==> src/rtl/multiword_add_sequencer.sv <==
// Multi-word add/subtract sequencer: drives one 8-bit adder slice per clock,
// least significant byte first, chaining the carry through a register.
module multiword_add_sequencer #(
    parameter int WORDS = 4
) (
    input  logic               clk,
    input  logic               rst_n,
    input  logic               start,
    input  logic               op_sub,
    input  logic [8*WORDS-1:0] a,
    input  logic [8*WORDS-1:0] b,
    input  logic               cy_in,
    output logic               busy,
    output logic               done,
    output logic [8*WORDS-1:0] sum,
    output logic               cy_out,
    output logic               overflow,
    output logic               zero
);

    localparam int W  = 8 * WORDS;
    localparam int IW = (WORDS > 1) ? $clog2(WORDS) : 1;

    typedef enum logic [1:0] {
        IDLE = 2'd0,
        RUN  = 2'd1,
        DONE = 2'd2
    } state_e;

    state_e          state_q, state_d;
    logic [W-1:0]    a_q, b_q;
    logic [W-1:0]    sum_q, sum_d;
    logic [IW-1:0]   idx_q;
    logic            cy_q;
    logic            cyo_q, ovf_q, zero_q;
    logic            accept, last;
    logic [7:0]      slice_a, slice_b, slice_sum;
    logic            slice_cy;

    assign accept = start && ((state_q == IDLE) || (state_q == DONE));
    assign last   = (state_q == RUN) && (idx_q == IW'(WORDS - 1));

    // Byte-wide adder slice fed from the latched operands and carry register
    assign slice_a = a_q[{idx_q, 3'b000} +: 8];
    assign slice_b = b_q[{idx_q, 3'b000} +: 8];
    assign {slice_cy, slice_sum} = {1'b0, slice_a} + {1'b0, slice_b} + {8'd0, cy_q};

    always_comb begin
        sum_d = sum_q;
        sum_d[{idx_q, 3'b000} +: 8] = slice_sum;
    end

    always_ff @(posedge clk or negedge rst_n) begin
        if (!rst_n) begin
            state_q <= IDLE;
        end else begin
            state_q <= state_d;
        end
    end

    always_comb begin
        state_d = state_q;
        unique case (state_q)
            IDLE:    if (start) state_d = RUN;
            RUN:     if (last) state_d = DONE;
            DONE:    state_d = start ? RUN : IDLE;
            default: state_d = IDLE;
        endcase
    end

    always_comb begin
        busy = 1'b0;
        done = 1'b0;
        unique case (state_q)
            RUN:     busy = 1'b1;
            DONE:    done = 1'b1;
            default: ;
        endcase
    end

    always_ff @(posedge clk or negedge rst_n) begin
        if (!rst_n) begin
            a_q    <= '0;
            b_q    <= '0;
            sum_q  <= '0;
            idx_q  <= '0;
            cy_q   <= 1'b0;
            cyo_q  <= 1'b0;
            ovf_q  <= 1'b0;
            zero_q <= 1'b0;
        end else if (accept) begin
            a_q   <= a;
            b_q   <= op_sub ? ~b : b;
            cy_q  <= op_sub ? 1'b1 : cy_in;
            sum_q <= '0;
            idx_q <= '0;
        end else if (state_q == RUN) begin
            sum_q <= sum_d;
            cy_q  <= slice_cy;
            idx_q <= idx_q + 1'b1;
            if (last) begin
                // upper bytes of sum_q are still cleared, so this covers all lower bytes
                cyo_q  <= slice_cy;
                ovf_q  <= (a_q[W-1] == b_q[W-1]) && (slice_sum[7] != a_q[W-1]);
                zero_q <= (sum_q == '0) && (slice_sum == 8'h00);
            end
        end
    end

    assign sum      = sum_q;
    assign cy_out   = cyo_q;
    assign overflow = ovf_q;
    assign zero     = zero_q;

endmodule

==> config.mk <==
export PLATFORM = ihp-sg13g2
export DESIGN_NAME = multiword_add_sequencer
export DESIGN_NICKNAME = d
export VERILOG_FILES = /design/src/rtl/multiword_add_sequencer.sv
export SDC_FILE = /design/constraint.sdc
export NUM_CORES = 1
export LEC_CHECK = 0
export ABC_AREA = 0
export BUFFER_PORTS_ARGS = -buffer_cell sg13g2_buf_2
export CAP_MARGIN = 5
export CORE_MARGIN = 18
export CORE_UTILIZATION = 50
export DETAILED_ROUTE_END_ITERATION = 16
export PLACE_DENSITY = 0.86
export SLEW_MARGIN = 15
export SYNTH_ARGS = -nofsm -noshare
export SYNTH_HDL_FRONTEND = slang
export SYNTH_SLANG_ARGS = --single-unit
export TNS_END_PERCENT = 5
==> constraint.sdc <==
create_clock -name clk -period 4.5 [get_ports clk]
set_input_delay 0.225 -clock clk [delete_from_list [all_inputs] [get_ports clk]]
set_output_delay 0.225 -clock clk [all_outputs]
set_load 0.05 [all_outputs]
==> ihp-sg13g2_excerpts/config.mk <==
# Some lines of ihp-sg13g2/config.mk
# The design's config.mk overrides what is set with ?=.
export DONT_USE_CELLS += \
sg13g2_lgcp_1 \
sg13g2_sighold \
sg13g2_slgcp_1 \
sg13g2_dfrbp_2
export CORE_MARGIN ?= 17.5
export PLACE_DENSITY ?= 0.65
export MIN_ROUTING_LAYER    ?= Metal2
export MAX_ROUTING_LAYER    ?= Metal5
==> ihp-sg13g2_excerpts/tech.lef <==
# Some lines of ihp-sg13g2/lef/sg13g2_tech.lef
LAYER Metal1
  TYPE ROUTING ;
  DIRECTION HORIZONTAL ;
  PITCH 0.42 ;
  WIDTH 0.16 ;
END Metal1
LAYER Metal2
  TYPE ROUTING ;
  DIRECTION VERTICAL ;
  PITCH 0.48 ;
  WIDTH 0.20 ;
END Metal2
LAYER Metal3
  TYPE ROUTING ;
  DIRECTION HORIZONTAL ;
  PITCH 0.42 ;
  WIDTH 0.20 ;
END Metal3
LAYER Metal4
  TYPE ROUTING ;
  DIRECTION VERTICAL ;
  PITCH 0.48 ;
  WIDTH 0.20 ;
END Metal4
LAYER Metal5
  TYPE ROUTING ;
  DIRECTION HORIZONTAL ;
  PITCH 0.42 ;
  WIDTH 0.20 ;
END Metal5
# Some lines of ihp-sg13g2/lef/sg13g2_stdcell.lef
SITE CoreSite
  CLASS CORE ;
  SIZE 0.48 BY 3.78 ;
END CoreSite
==> ihp-sg13g2_excerpts/setRC.tcl <==
# Some lines of ihp-sg13g2/setRC.tcl
# kohm/um and pF/um, for estimates until the routed wires are extracted.
set_layer_rc -layer Metal2 -resistance 2.53519E-03 -capacitance 1.69121E-04
set_layer_rc -layer Metal3 -resistance 1.54329E-03 -capacitance 1.82832E-04
set_layer_rc -layer Metal4 -resistance 6.31424E-04 -capacitance 1.66454E-04
set_layer_rc -layer Metal5 -resistance 6.84051E-04 -capacitance 8.57431E-05
set_wire_rc -signal -resistance 2.07259E-03 -capacitance 1.73072E-04
set_wire_rc -clock -resistance 2.48603E-03 -capacitance 1.44812E-04
==> ihp-sg13g2_excerpts/cells.lib <==
/* Parts of the Liberty data used for synthesis and timing (excerpt, values as in the source). It
   holds, for a selection of cell families, the type with the most instances after synthesis of the
   first run. Some cells of the worst setup path after synthesis of the first run are included. Some
   of that path's arcs have their delay table, in full. Of an arc's conditions, only those that set
   its delay on the path are kept. Further tables are examples, with their first few index points
   only. Everything else is left out. */
/* ihp-sg13g2/lib/sg13g2_stdcell_typ_1p20V_25C.lib */
library (sg13g2_stdcell_typ_1p20V_25C) {
  delay_model : table_lookup;
  capacitive_load_unit (1,pf);
  leakage_power_unit : "1pW";
  time_unit : "1ns";
  voltage_unit : "1V";
  nom_temperature : 25;
  nom_voltage : 1.2;
  operating_conditions (sg13g2_stdcell_typ_1p20V_25C) {
    process : 1;
    temperature : 25;
    voltage : 1.2;
  }
  lu_table_template (TIMING_DELAY_7x7ds1) {
    variable_1 : input_net_transition;
    variable_2 : total_output_net_capacitance;
  }
  power_lut_template (passive_POWER_7x1ds1) {
    variable_1 : input_transition_time;
  }
  cell (sg13g2_a21o_1) {
    area : 12.7008;
    pin (X) {
      direction : "output";
      function : "((A1*A2)+B1)";
      timing () {
        related_pin : "A1";
        timing_sense : positive_unate;
        timing_type : combinational;
        when : "!B1";
        cell_rise (TIMING_DELAY_7x7ds1) {
          index_1 ("0.0186, 0.0966, 0.174, 0.3294, 0.6408, 1.263, 2.5074");
          index_2 ("0.001, 0.0234, 0.039, 0.0648, 0.108, 0.18, 0.3");
          values ( \
            "0.0807687, 0.15146, 0.195473, 0.267231, 0.386899, 0.586296, 0.918436", \
            "0.116643, 0.187459, 0.231451, 0.303439, 0.423359, 0.623019, 0.954578", \
            "0.142067, 0.214006, 0.258032, 0.330026, 0.450148, 0.649615, 0.981533", \
            "0.179515, 0.252822, 0.297045, 0.368987, 0.488854, 0.688005, 1.02054", \
            "0.23237, 0.310828, 0.354629, 0.426105, 0.545922, 0.745166, 1.07728", \
            "0.304206, 0.395567, 0.439475, 0.510596, 0.629839, 0.829268, 1.1608", \
            "0.396364, 0.507762, 0.554141, 0.625639, 0.74573, 0.944857, 1.27636" \
          );
        }
      }
    }
    pin (A1) {
      direction : "input";
      capacitance : 0.00271758;
      rise_capacitance : 0.00270998;
      fall_capacitance : 0.00272519;
    }
    pin (A2) {
      direction : "input";
      capacitance : 0.00280734;
      rise_capacitance : 0.00285139;
      fall_capacitance : 0.00276328;
    }
    pin (B1) {
      direction : "input";
      capacitance : 0.00263163;
      rise_capacitance : 0.00269596;
      fall_capacitance : 0.00256731;
    }
  }
  cell (sg13g2_dfrbpq_1) {
    area : 48.9888;
    cell_leakage_power : 510.516;
    pin (Q) {
      direction : "output";
      function : "IQ";
    }
    pin (CLK) {
      direction : "input";
      capacitance : 0.00276968;
      rise_capacitance : 0.00296935;
      fall_capacitance : 0.00253673;
      internal_power () {
        rise_power (passive_POWER_7x1ds1) {
          index_1 ("0.0186, 0.0966");
          values ( \
            "0.0110468, 0.0106605" \
          );
        }
      }
    }
    pin (D) {
      direction : "input";
      capacitance : 0.00141962;
      rise_capacitance : 0.00140953;
      fall_capacitance : 0.00142972;
    }
    pin (RESET_B) {
      direction : "input";
      capacitance : 0.00508666;
      rise_capacitance : 0.00509659;
      fall_capacitance : 0.00507838;
    }
    ff (IQ,IQN) {
      clear : "RESET_B'";
      clocked_on : "CLK";
      next_state : "D";
    }
  }
  cell (sg13g2_mux2_1) {
    area : 18.144;
    cell_leakage_power : 246.339;
    pin (X) {
      direction : "output";
      function : "(!S*A0)+(S*A1)";
    }
    pin (A0) {
      direction : "input";
      capacitance : 0.00278055;
      rise_capacitance : 0.00282301;
      fall_capacitance : 0.00273808;
    }
    pin (A1) {
      direction : "input";
      capacitance : 0.00288461;
      rise_capacitance : 0.0029269;
      fall_capacitance : 0.00284232;
    }
    pin (S) {
      direction : "input";
      capacitance : 0.00505031;
      rise_capacitance : 0.00509659;
      fall_capacitance : 0.00500403;
    }
  }
  cell (sg13g2_mux4_1) {
    area : 38.1024;
    pin (X) {
      direction : "output";
      function : "(A0*(!S0*!S1))+(A1*(S0*!S1))+(A2*(!S0*S1))+(A3*(S0*S1))";
      timing () {
        related_pin : "S0";
        timing_sense : negative_unate;
        timing_type : combinational;
        when : "(A2 * !A3 * S1)";
        cell_fall (TIMING_DELAY_7x7ds1) {
          index_1 ("0.0186, 0.0966, 0.174, 0.3294, 0.6408, 1.263, 2.5074");
          index_2 ("0.001, 0.0234, 0.039, 0.0648, 0.108, 0.18, 0.3");
          values ( \
            "0.194835, 0.275779, 0.316005, 0.376246, 0.473544, 0.633285, 0.898353", \
            "0.234428, 0.315231, 0.355565, 0.416041, 0.513167, 0.672991, 0.938279", \
            "0.259685, 0.3404, 0.380296, 0.440952, 0.538142, 0.697789, 0.963171", \
            "0.296848, 0.377372, 0.417106, 0.477745, 0.574825, 0.734406, 0.999884", \
            "0.352369, 0.433161, 0.472763, 0.533236, 0.630368, 0.789764, 1.05485", \
            "0.432988, 0.514317, 0.554269, 0.61458, 0.711835, 0.871289, 1.13639", \
            "0.545097, 0.628162, 0.66899, 0.729649, 0.827378, 0.987331, 1.25271" \
          );
        }
      }
    }
    pin (A0) {
      direction : "input";
      capacitance : 0.0027824;
      rise_capacitance : 0.00282588;
      fall_capacitance : 0.00273892;
    }
    pin (A1) {
      direction : "input";
      capacitance : 0.00275974;
      rise_capacitance : 0.00280055;
      fall_capacitance : 0.00271894;
    }
    pin (A2) {
      direction : "input";
      capacitance : 0.00278105;
      rise_capacitance : 0.0028228;
      fall_capacitance : 0.0027393;
    }
    pin (A3) {
      direction : "input";
      capacitance : 0.00284281;
      rise_capacitance : 0.00288339;
      fall_capacitance : 0.00280222;
    }
    pin (S0) {
      direction : "input";
      capacitance : 0.00824878;
      rise_capacitance : 0.00983066;
      fall_capacitance : 0.0066669;
    }
    pin (S1) {
      direction : "input";
      capacitance : 0.00501805;
      rise_capacitance : 0.0050733;
      fall_capacitance : 0.0049628;
    }
  }
  cell (sg13g2_nand2_1) {
    area : 7.2576;
    cell_leakage_power : 81.2456;
    pin (Y) {
      direction : "output";
      function : "!(A*B)";
    }
    pin (A) {
      direction : "input";
      capacitance : 0.00288593;
      rise_capacitance : 0.00292764;
      fall_capacitance : 0.00284422;
    }
    pin (B) {
      direction : "input";
      capacitance : 0.00297812;
      rise_capacitance : 0.00309603;
      fall_capacitance : 0.0028602;
    }
  }
  cell (sg13g2_nand2b_1) {
    area : 9.072;
    pin (Y) {
      direction : "output";
      function : "!(!A_N*B)";
      timing () {
        related_pin : "B";
        timing_sense : negative_unate;
        timing_type : combinational;
        cell_fall (TIMING_DELAY_7x7ds1) {
          index_1 ("0.0186, 0.0966, 0.174, 0.3294, 0.6408, 1.263, 2.5074");
          index_2 ("0.001, 0.0234, 0.039, 0.0648, 0.108, 0.18, 0.3");
          values ( \
            "0.0378554, 0.132506, 0.196462, 0.302053, 0.478916, 0.773413, 1.26427", \
            "0.0611691, 0.167966, 0.232847, 0.338875, 0.515902, 0.81089, 1.30158", \
            "0.0754259, 0.198831, 0.266945, 0.37446, 0.551809, 0.846785, 1.33795", \
            "0.0940075, 0.24977, 0.326231, 0.441276, 0.622631, 0.918241, 1.40941", \
            "0.118875, 0.329258, 0.423382, 0.556032, 0.754215, 1.0608, 1.55492", \
            "0.15409, 0.447406, 0.570418, 0.737968, 0.97323, 1.31611, 1.83709", \
            "0.205912, 0.609021, 0.783527, 1.00924, 1.31097, 1.72908, 2.32408" \
          );
        }
      }
    }
    pin (A_N) {
      direction : "input";
      capacitance : 0.00224218;
      rise_capacitance : 0.0022721;
      fall_capacitance : 0.00221226;
    }
    pin (B) {
      direction : "input";
      capacitance : 0.00302537;
      rise_capacitance : 0.00314371;
      fall_capacitance : 0.00290704;
    }
  }
  cell (sg13g2_o21ai_1) {
    area : 9.072;
    cell_leakage_power : 126.64;
    pin (Y) {
      direction : "output";
      function : "!((A1+A2)*B1)";
    }
    pin (A1) {
      direction : "input";
      capacitance : 0.00337155;
      rise_capacitance : 0.00346418;
      fall_capacitance : 0.00327892;
    }
    pin (A2) {
      direction : "input";
      capacitance : 0.0033406;
      rise_capacitance : 0.00352754;
      fall_capacitance : 0.00315366;
    }
    pin (B1) {
      direction : "input";
      capacitance : 0.00320963;
      rise_capacitance : 0.00329962;
      fall_capacitance : 0.00311964;
    }
  }
  cell (sg13g2_xnor2_1) {
    area : 14.5152;
    cell_leakage_power : 194.767;
    pin (Y) {
      direction : "output";
      function : "!(A^B)";
    }
    pin (A) {
      direction : "input";
      capacitance : 0.00562179;
      rise_capacitance : 0.00565498;
      fall_capacitance : 0.0055886;
    }
    pin (B) {
      direction : "input";
      capacitance : 0.00508831;
      rise_capacitance : 0.00510961;
      fall_capacitance : 0.00506701;
    }
  }
}
# Use of the excerpt's cells after synthesis of the first run
# synth_cells_by_type
cell	n	total_area_um2
dfrbpq_1	104	5094.8
o21ai_1	69	626.0
nand2_1	40	290.3
xnor2_1	39	566.1
mux2_1	33	598.8
mux4_1	16	609.6
nand2b_1	8	72.6
a21o_1	5	63.5
other types (26)	136	1415.2
total	450	9336.8

# Worst setup path after synthesis of the first run, arc by arc
# OpenSTA, ideal clock, no wires.
# synth_path_start
kind	reg-to-reg
launch_clk_at_ns	0.0000
# synth_arcs
cell	pins	edge_in_out	input_slew_ns	fanout	load_cap_pF	cell_delay_ns
dfrbpq_1	CLK to Q	rise to rise	0.0000	1	0.0173	0.1948
buf_16	A to X	rise to rise	0.0798	4	0.0468	0.0947
buf_16	A to X	rise to rise	0.0283	10	0.0781	0.0759
mux4_1	S0 to X	rise to fall	0.0336	4	0.0147	0.2519
a22oi_1	B1 to Y	fall to rise	0.0742	3	0.0125	0.1484
nand2b_1	B to Y	rise to fall	0.1469	1	0.0029	0.0802
a21o_2	A2 to X	fall to fall	0.0458	5	0.0135	0.1581
a221oi_1	B1 to Y	fall to rise	0.0464	1	0.0058	0.1478
nor2_2	A to Y	rise to fall	0.1414	6	0.0232	0.1077
xnor2_1	A to Y	fall to rise	0.0726	5	0.0166	0.1678
a21o_1	A1 to X	rise to rise	0.1698	1	0.0014	0.1420
# synth_capture
arrival_ns	1.5694
t_required_ns	4.3822
path_slack_ns	2.8128

==> metrics.cfg, run 1 <==
[synthesis]
yosysMostFrequentCell=dfrbpq_1
synthCells=450
synthTopCellsByCount=dfrbpq_1 (104), o21ai_1 (69), nand2_1 (40)
ys_ff_latch=104
synthTopCellsByArea=dfrbpq_1 (55%), o21ai_1 (6.7%), mux4_1 (6.5%)
yosysTopAreaCell=dfrbpq_1
synth_top_area_share_pct=54.6
netlist_area_um2=9340
yosysUniqueCellTypes=34
synth_nets=519
avgSynthCellArea_um2=20.7
yosys_warnings=1
ys.flop_type=dfrbpq_1
synth-seq-area-share_pct=54.6

[sta]
holdWs_ps=74.6
max_freq_mhz=410
drv_fanout=1
slew_violations=0
max_slew_margin_pct=85.3
rsz0062_at_grt=false
skew_ps=4.74
tightest_slew_ps=368
layout_min_cycle_time_ps=2440
finalSetupViolCount=0
final-hold-violation-count=0
post-route-period-util_pct=54.2
finalSetupTns_ps=0

[cts]
cts_tree=done
clockRootBuffer=buf_4
path_clk_slew_ps=40
h-tree-depth=4
holdBufCountCts=0
cts_resized=0
post-cts-setup-buffers=0
cts_buffers=17
clockBufferDepth=2
clock_sinks=104
clock_latency_ps=340

[layout]
drive_gt1_share_pct=21.2
stdcell_count=594
diodes=0
fillerInstances=907
area_growth_pct=14.6
layout.nets=657

[grt]
track_usage_pct=8.31
grt_pass1_wl_um=27900
grt_pass1_vias=4028
grt_overflow_total=0
grt_max_degree=17
antenna_found_initial=0

[worst_setup_path]
cp.required_ps=4720
rr_worst_depth=9
r2r_setup_slack_ps=2060
crit_fanout=8
cp.arrival_ps=2660
r2r_end=zero
startpoint_type=flop
cp-end-kind=flop
critPathKind=flop to flop
cp-endpoint=zero
startpoint=idx_q[1]
r2r_start=idx_q[1]

[floorplan]
num_rows=35
dieWidth_um=173
coreArea_um2=18000
dieHeight_um=173
dieArea_um2=29800
initial_utilization_pct=51.8
io_pins=106
taps=0

[placement]
dp_hpwl_um=14600
place_inst=569
io_buffers=105
globalplace.congestion=0.555

[routing]
drt_iter0_markers=245
vias_per_cell=6.43
drtAntennaViolNets=0
wire_per_inst_um=30.3
wirelength_um=18000
num_vias=3821
drt-pass1-iter-count=4
drc_errors=0

[job]
maxCapViolCount=0

[hold_path]
hold_path_class=input pin to flop

[pwr]
ir_worst_vdd_v=0.00342
powerDensity_nw_per_um2=395
p_leak_nw=528

[outcome]
status=finished with violations
violations=max-fanout violations

critical path, stage by stage, from the launching register on:
cell and delay (ps):
dfrbpq_1 350, buf_1 360, mux4_1 360, a22oi_1 200
nand2b_1 100, a21o_2 180, a221oi_1 210, nor2_2 150
xnor2_1 240, a21o_1 170
kinds of logic after synthesis:
family	count (synthesis)	synth area share [%]
xor gates and xnor gates	47	7.31
and+or+nand+nor	124	11.9
buffers and inverters	40	4.45
AOI/OAI and AO/OA	86	8.82
muxes	49	12.9
DFF	104	54.6
per-layer routing:
layer | global-route usage [%] | wire length (um) | up-vias
Metal4 | 0.428 | 762 | 0
Metal2 | 20.8 | 9190 | 1751
Metal1 | - | - | 1978
Metal5 | 0 | 0 | -
Metal3 | 12.9 | 8030 | 92
cell usage in the layout, fill, tap and decap left out, drive strengths merged:
cell type,instances
nor4,9
or3,1
o21ai,69
and4,4
inv,10
mux2,33
xnor2,39
or4,1
nor2b,4
nor2,6
nand3,36
and2,3
nand4,3
a21o,6
or2,5
nand2b,8
a22oi,2
buf,174
mux4,16
a221oi,2
a21oi,7
nor3,2
nand2,40
dfrbpq,104
and3,2
xor2,8
report_power, final:
part | internal [mW] | total [mW] | switching, mW
combinational | 0.689 | 1.74 | 1.05
sequential | 1.82 | 2.00 | 0.181
clock | 0.274 | 0.492 | 0.217
total | 2.78 | 4.23 | 1.45
sequential cells by signal, indices dropped and copies added (netlist names):
name and count:
zero 1, cy_q 1, overflow 1, idx_q 2, b_q 32, cy_out 1
a_q 32, state_q 2, sum 32
final cells by class:
cell class | count | area [um2] | share of cell area [%]
flip-flops and latches | 104 | 5090 | 47.6
clock inverters | 8 | 43.5 | 0.407
clock buffers | 17 | 392 | 3.66
multi-input cells | 306 | 3830 | 35.8
inverters | 2 | 10.9 | 0.102
repair buffers | 157 | 1330 | 12.4
how the worst min path moves through the flow:
stage             from       to  slack, ps  cells past startpoint
6_report          a[1]   a_q[1]         70                      2
5_1_grt          a[19]  a_q[19]         40                      2
4_1_cts           a[1]   a_q[1]         60                      2
3_3_place_gp   b_q[29]  b_q[29]        270                      2
2_1_floorplan  b_q[14]  b_q[14]        260                      2
3_5_place_dp   b_q[16]  b_q[16]        280                      2
per-stage QoR:
step           area, um2  power, mW  setup slack [ps]  util (%)
2_1_floorplan       9340       3.32              2810         -
3_3_place_gp       10300       3.64              2290      56.9
3_5_place_dp       10300       3.73              2180      56.9
4_1_cts            10700       4.23              2090      59.3
5_1_grt            10700       4.45              1910      59.3
6_report           10700       4.23              2060      59.3
Power figures use the tool's default switching activity.
==> run 2: changes to the inputs <==
PLACE_DENSITY = 0.89   (was 0.86)
clock period = 2.15 ns   (was 4.5 ns; I/O delays follow)
==> metrics.cfg, run 2 (synthesized netlist as in run 1, its figures left out) <==
[sta]
slew_violations=0  ; unchanged
rsz0062_at_grt=false
final-hold-violation-count=0  ; unchanged
max_freq_mhz=496  ; +21%
setup_ws_ps=133  ; -1930 ps
tightest_slew_ps=337  ; -30.9 ps
skew_ps=11.0  ; +6.29 ps
finalSetupTns_ps=0  ; unchanged
drv_fanout=1  ; unchanged
max_slew_margin_pct=86.5  ; +1.2 points
finalSetupViolCount=0  ; unchanged
post-route-period-util_pct=93.8  ; +40 points
layout_min_cycle_time_ps=2020  ; -424 ps

[layout]
diodes=0  ; unchanged
mostFrequentLayoutCells=buf_2 (109), dfrbpq_1 (104), o21ai_1 (69)
stdcell_area_um2=11800  ; +10%
drive_gt1_share_pct=19.8  ; -1.4 points
area_growth_pct=26.5
final_common_cell=buf_2
layout.nets=730  ; +11%
fin_util_pct=65.5  ; +6.2 points

[pwr]
total_power_mw=9.24  ; +120%
p_leak_nw=488  ; -7.6%
powerDensity_nw_per_um2=782  ; +98%
ir_worst_vdd_v=0.00760  ; +120%

[outcome]
status=finished with violations
violations=max-fanout violations

[grt]
grt_overflow_total=0  ; unchanged
grt_pass1_wl_um=29500  ; +5.9%
grt_pass1_vias=4264  ; +5.9%
grt_max_degree=17  ; unchanged
track_usage_pct=8.75  ; +0.43 points
antenna_found_initial=0  ; unchanged

[floorplan]
num_rows=35  ; unchanged
coreArea_um2=18000  ; unchanged
io_pins=106  ; unchanged
taps=0  ; unchanged
initial_utilization_pct=51.8  ; unchanged
dieArea_um2=29800  ; unchanged
dieHeight_um=173  ; unchanged
dieWidth_um=173  ; unchanged

[cts]
cts_buffers=17  ; unchanged
clock_sinks=104  ; unchanged
cts_resized=0  ; unchanged
clockBufferDepth=2  ; unchanged
clock_latency_ps=340  ; about the same
h-tree-depth=4  ; unchanged
cts_tree=done
clockRootBuffer=buf_4
path_clk_slew_ps=40  ; about the same

[worst_setup_path]
cp-end-kind=flop
cp.required_ps=2370  ; -2350 ps
critPathKind=flop to flop
startpoint_type=flop
cp.arrival_ps=2230  ; -430 ps
crit_fanout=8  ; unchanged

[placement]
dp_slack_ps=146  ; -2030 ps
globalplace.congestion=0.520  ; -6.3%
io_buffers=105  ; unchanged
dp_hpwl_um=15100  ; +3.1%
place_area_um2=10300  ; +0.83%

[routing]
drtAntennaViolNets=0  ; unchanged
drc_errors=0  ; unchanged
wire_per_inst_um=29.4  ; -3.1%
drt_iter0_markers=396  ; +62%
vias_per_cell=6.40  ; -0.57%
num_vias=4266  ; +12%
wirelength_um=19600  ; +8.9%
drt-pass1-iter-count=5  ; +1

[job]
maxCapViolCount=0  ; unchanged

[hold_path]
hold_path_class=input pin to flop

==> run 2: stage by stage <==
stage               hold slack, ps  cells
finish                        21.4    667
global route                  2.00    667
CTS                           2.83    661
detailed placement             275    578
global placement               272    578
floorplan                      205    450
==> run 2: repair_timing <==
| action | in CTS | in global routing |
|---|---|---|
| setup endpoints to repair | 0 | 1 |
| setup buffers | 0 | 2 |
| hold endpoints to repair | 58 | 4 |
| hold buffers | 58 | 4 |
==> run 2: area by class of cell <==
class                   count  area [um2]
repair buffers            230        2440
clock inverters             8        43.5
clock buffers              17         392
multi-input cells         306        3830
flip-flops and latches    104        5090
inverters                   2        10.9
fillers                   820        6220
==> run 2: path summary, 6_finish.rpt <==
kind	startpoint	end	slack, ps	cells past startpoint
setup / recovery	idx_q[0]	zero	130	9
hold / removal	b[7]	b_q[7]	20	3
setup reg to reg	idx_q[0]	zero	130	9
hold reg to reg	b_q[8]	b_q[8]	290	2
max in group asynchronous	rst_n	a_q[24]	1200	4
min in group asynchronous	rst_n	b_q[23]	370	2
==> run 2: layer usage <==
| metal | global-route usage (%) | wire, um | vias to the layer above | share of wire [%] |
|---|---|---|---|---|
| Metal1 | - | - | 2124 | - |
| Metal2 | 23.8 | 10900 | 2030 | 56 |
| Metal3 | 12.3 | 7900 | 112 | 40 |
| Metal4 | 0.183 | 800 | 0 | 4.1 |
| Metal5 | 0 | 0 | - | 0 |
==> run 2: report_power, final <==
| group | switching (mW) | total [mW] | internal, mW |
|---|---|---|---|
| logic | 2.37 | 4.03 | 1.65 |
| registers | 0.374 | 4.18 | 3.81 |
| clock network | 0.453 | 1.03 | 0.573 |
| total | 3.20 | 9.24 | 6.03 |
==> run 2: worst max-delay path, cell delays in order (launching register included) <==
cell      delay [ps]
dfrbpq_1         320
buf_2            210
buf_2            170
mux4_1           200
xor2_1           140
and3_1           200
and4_1           200
or4_1            180
and4_1           170
a21o_1           110
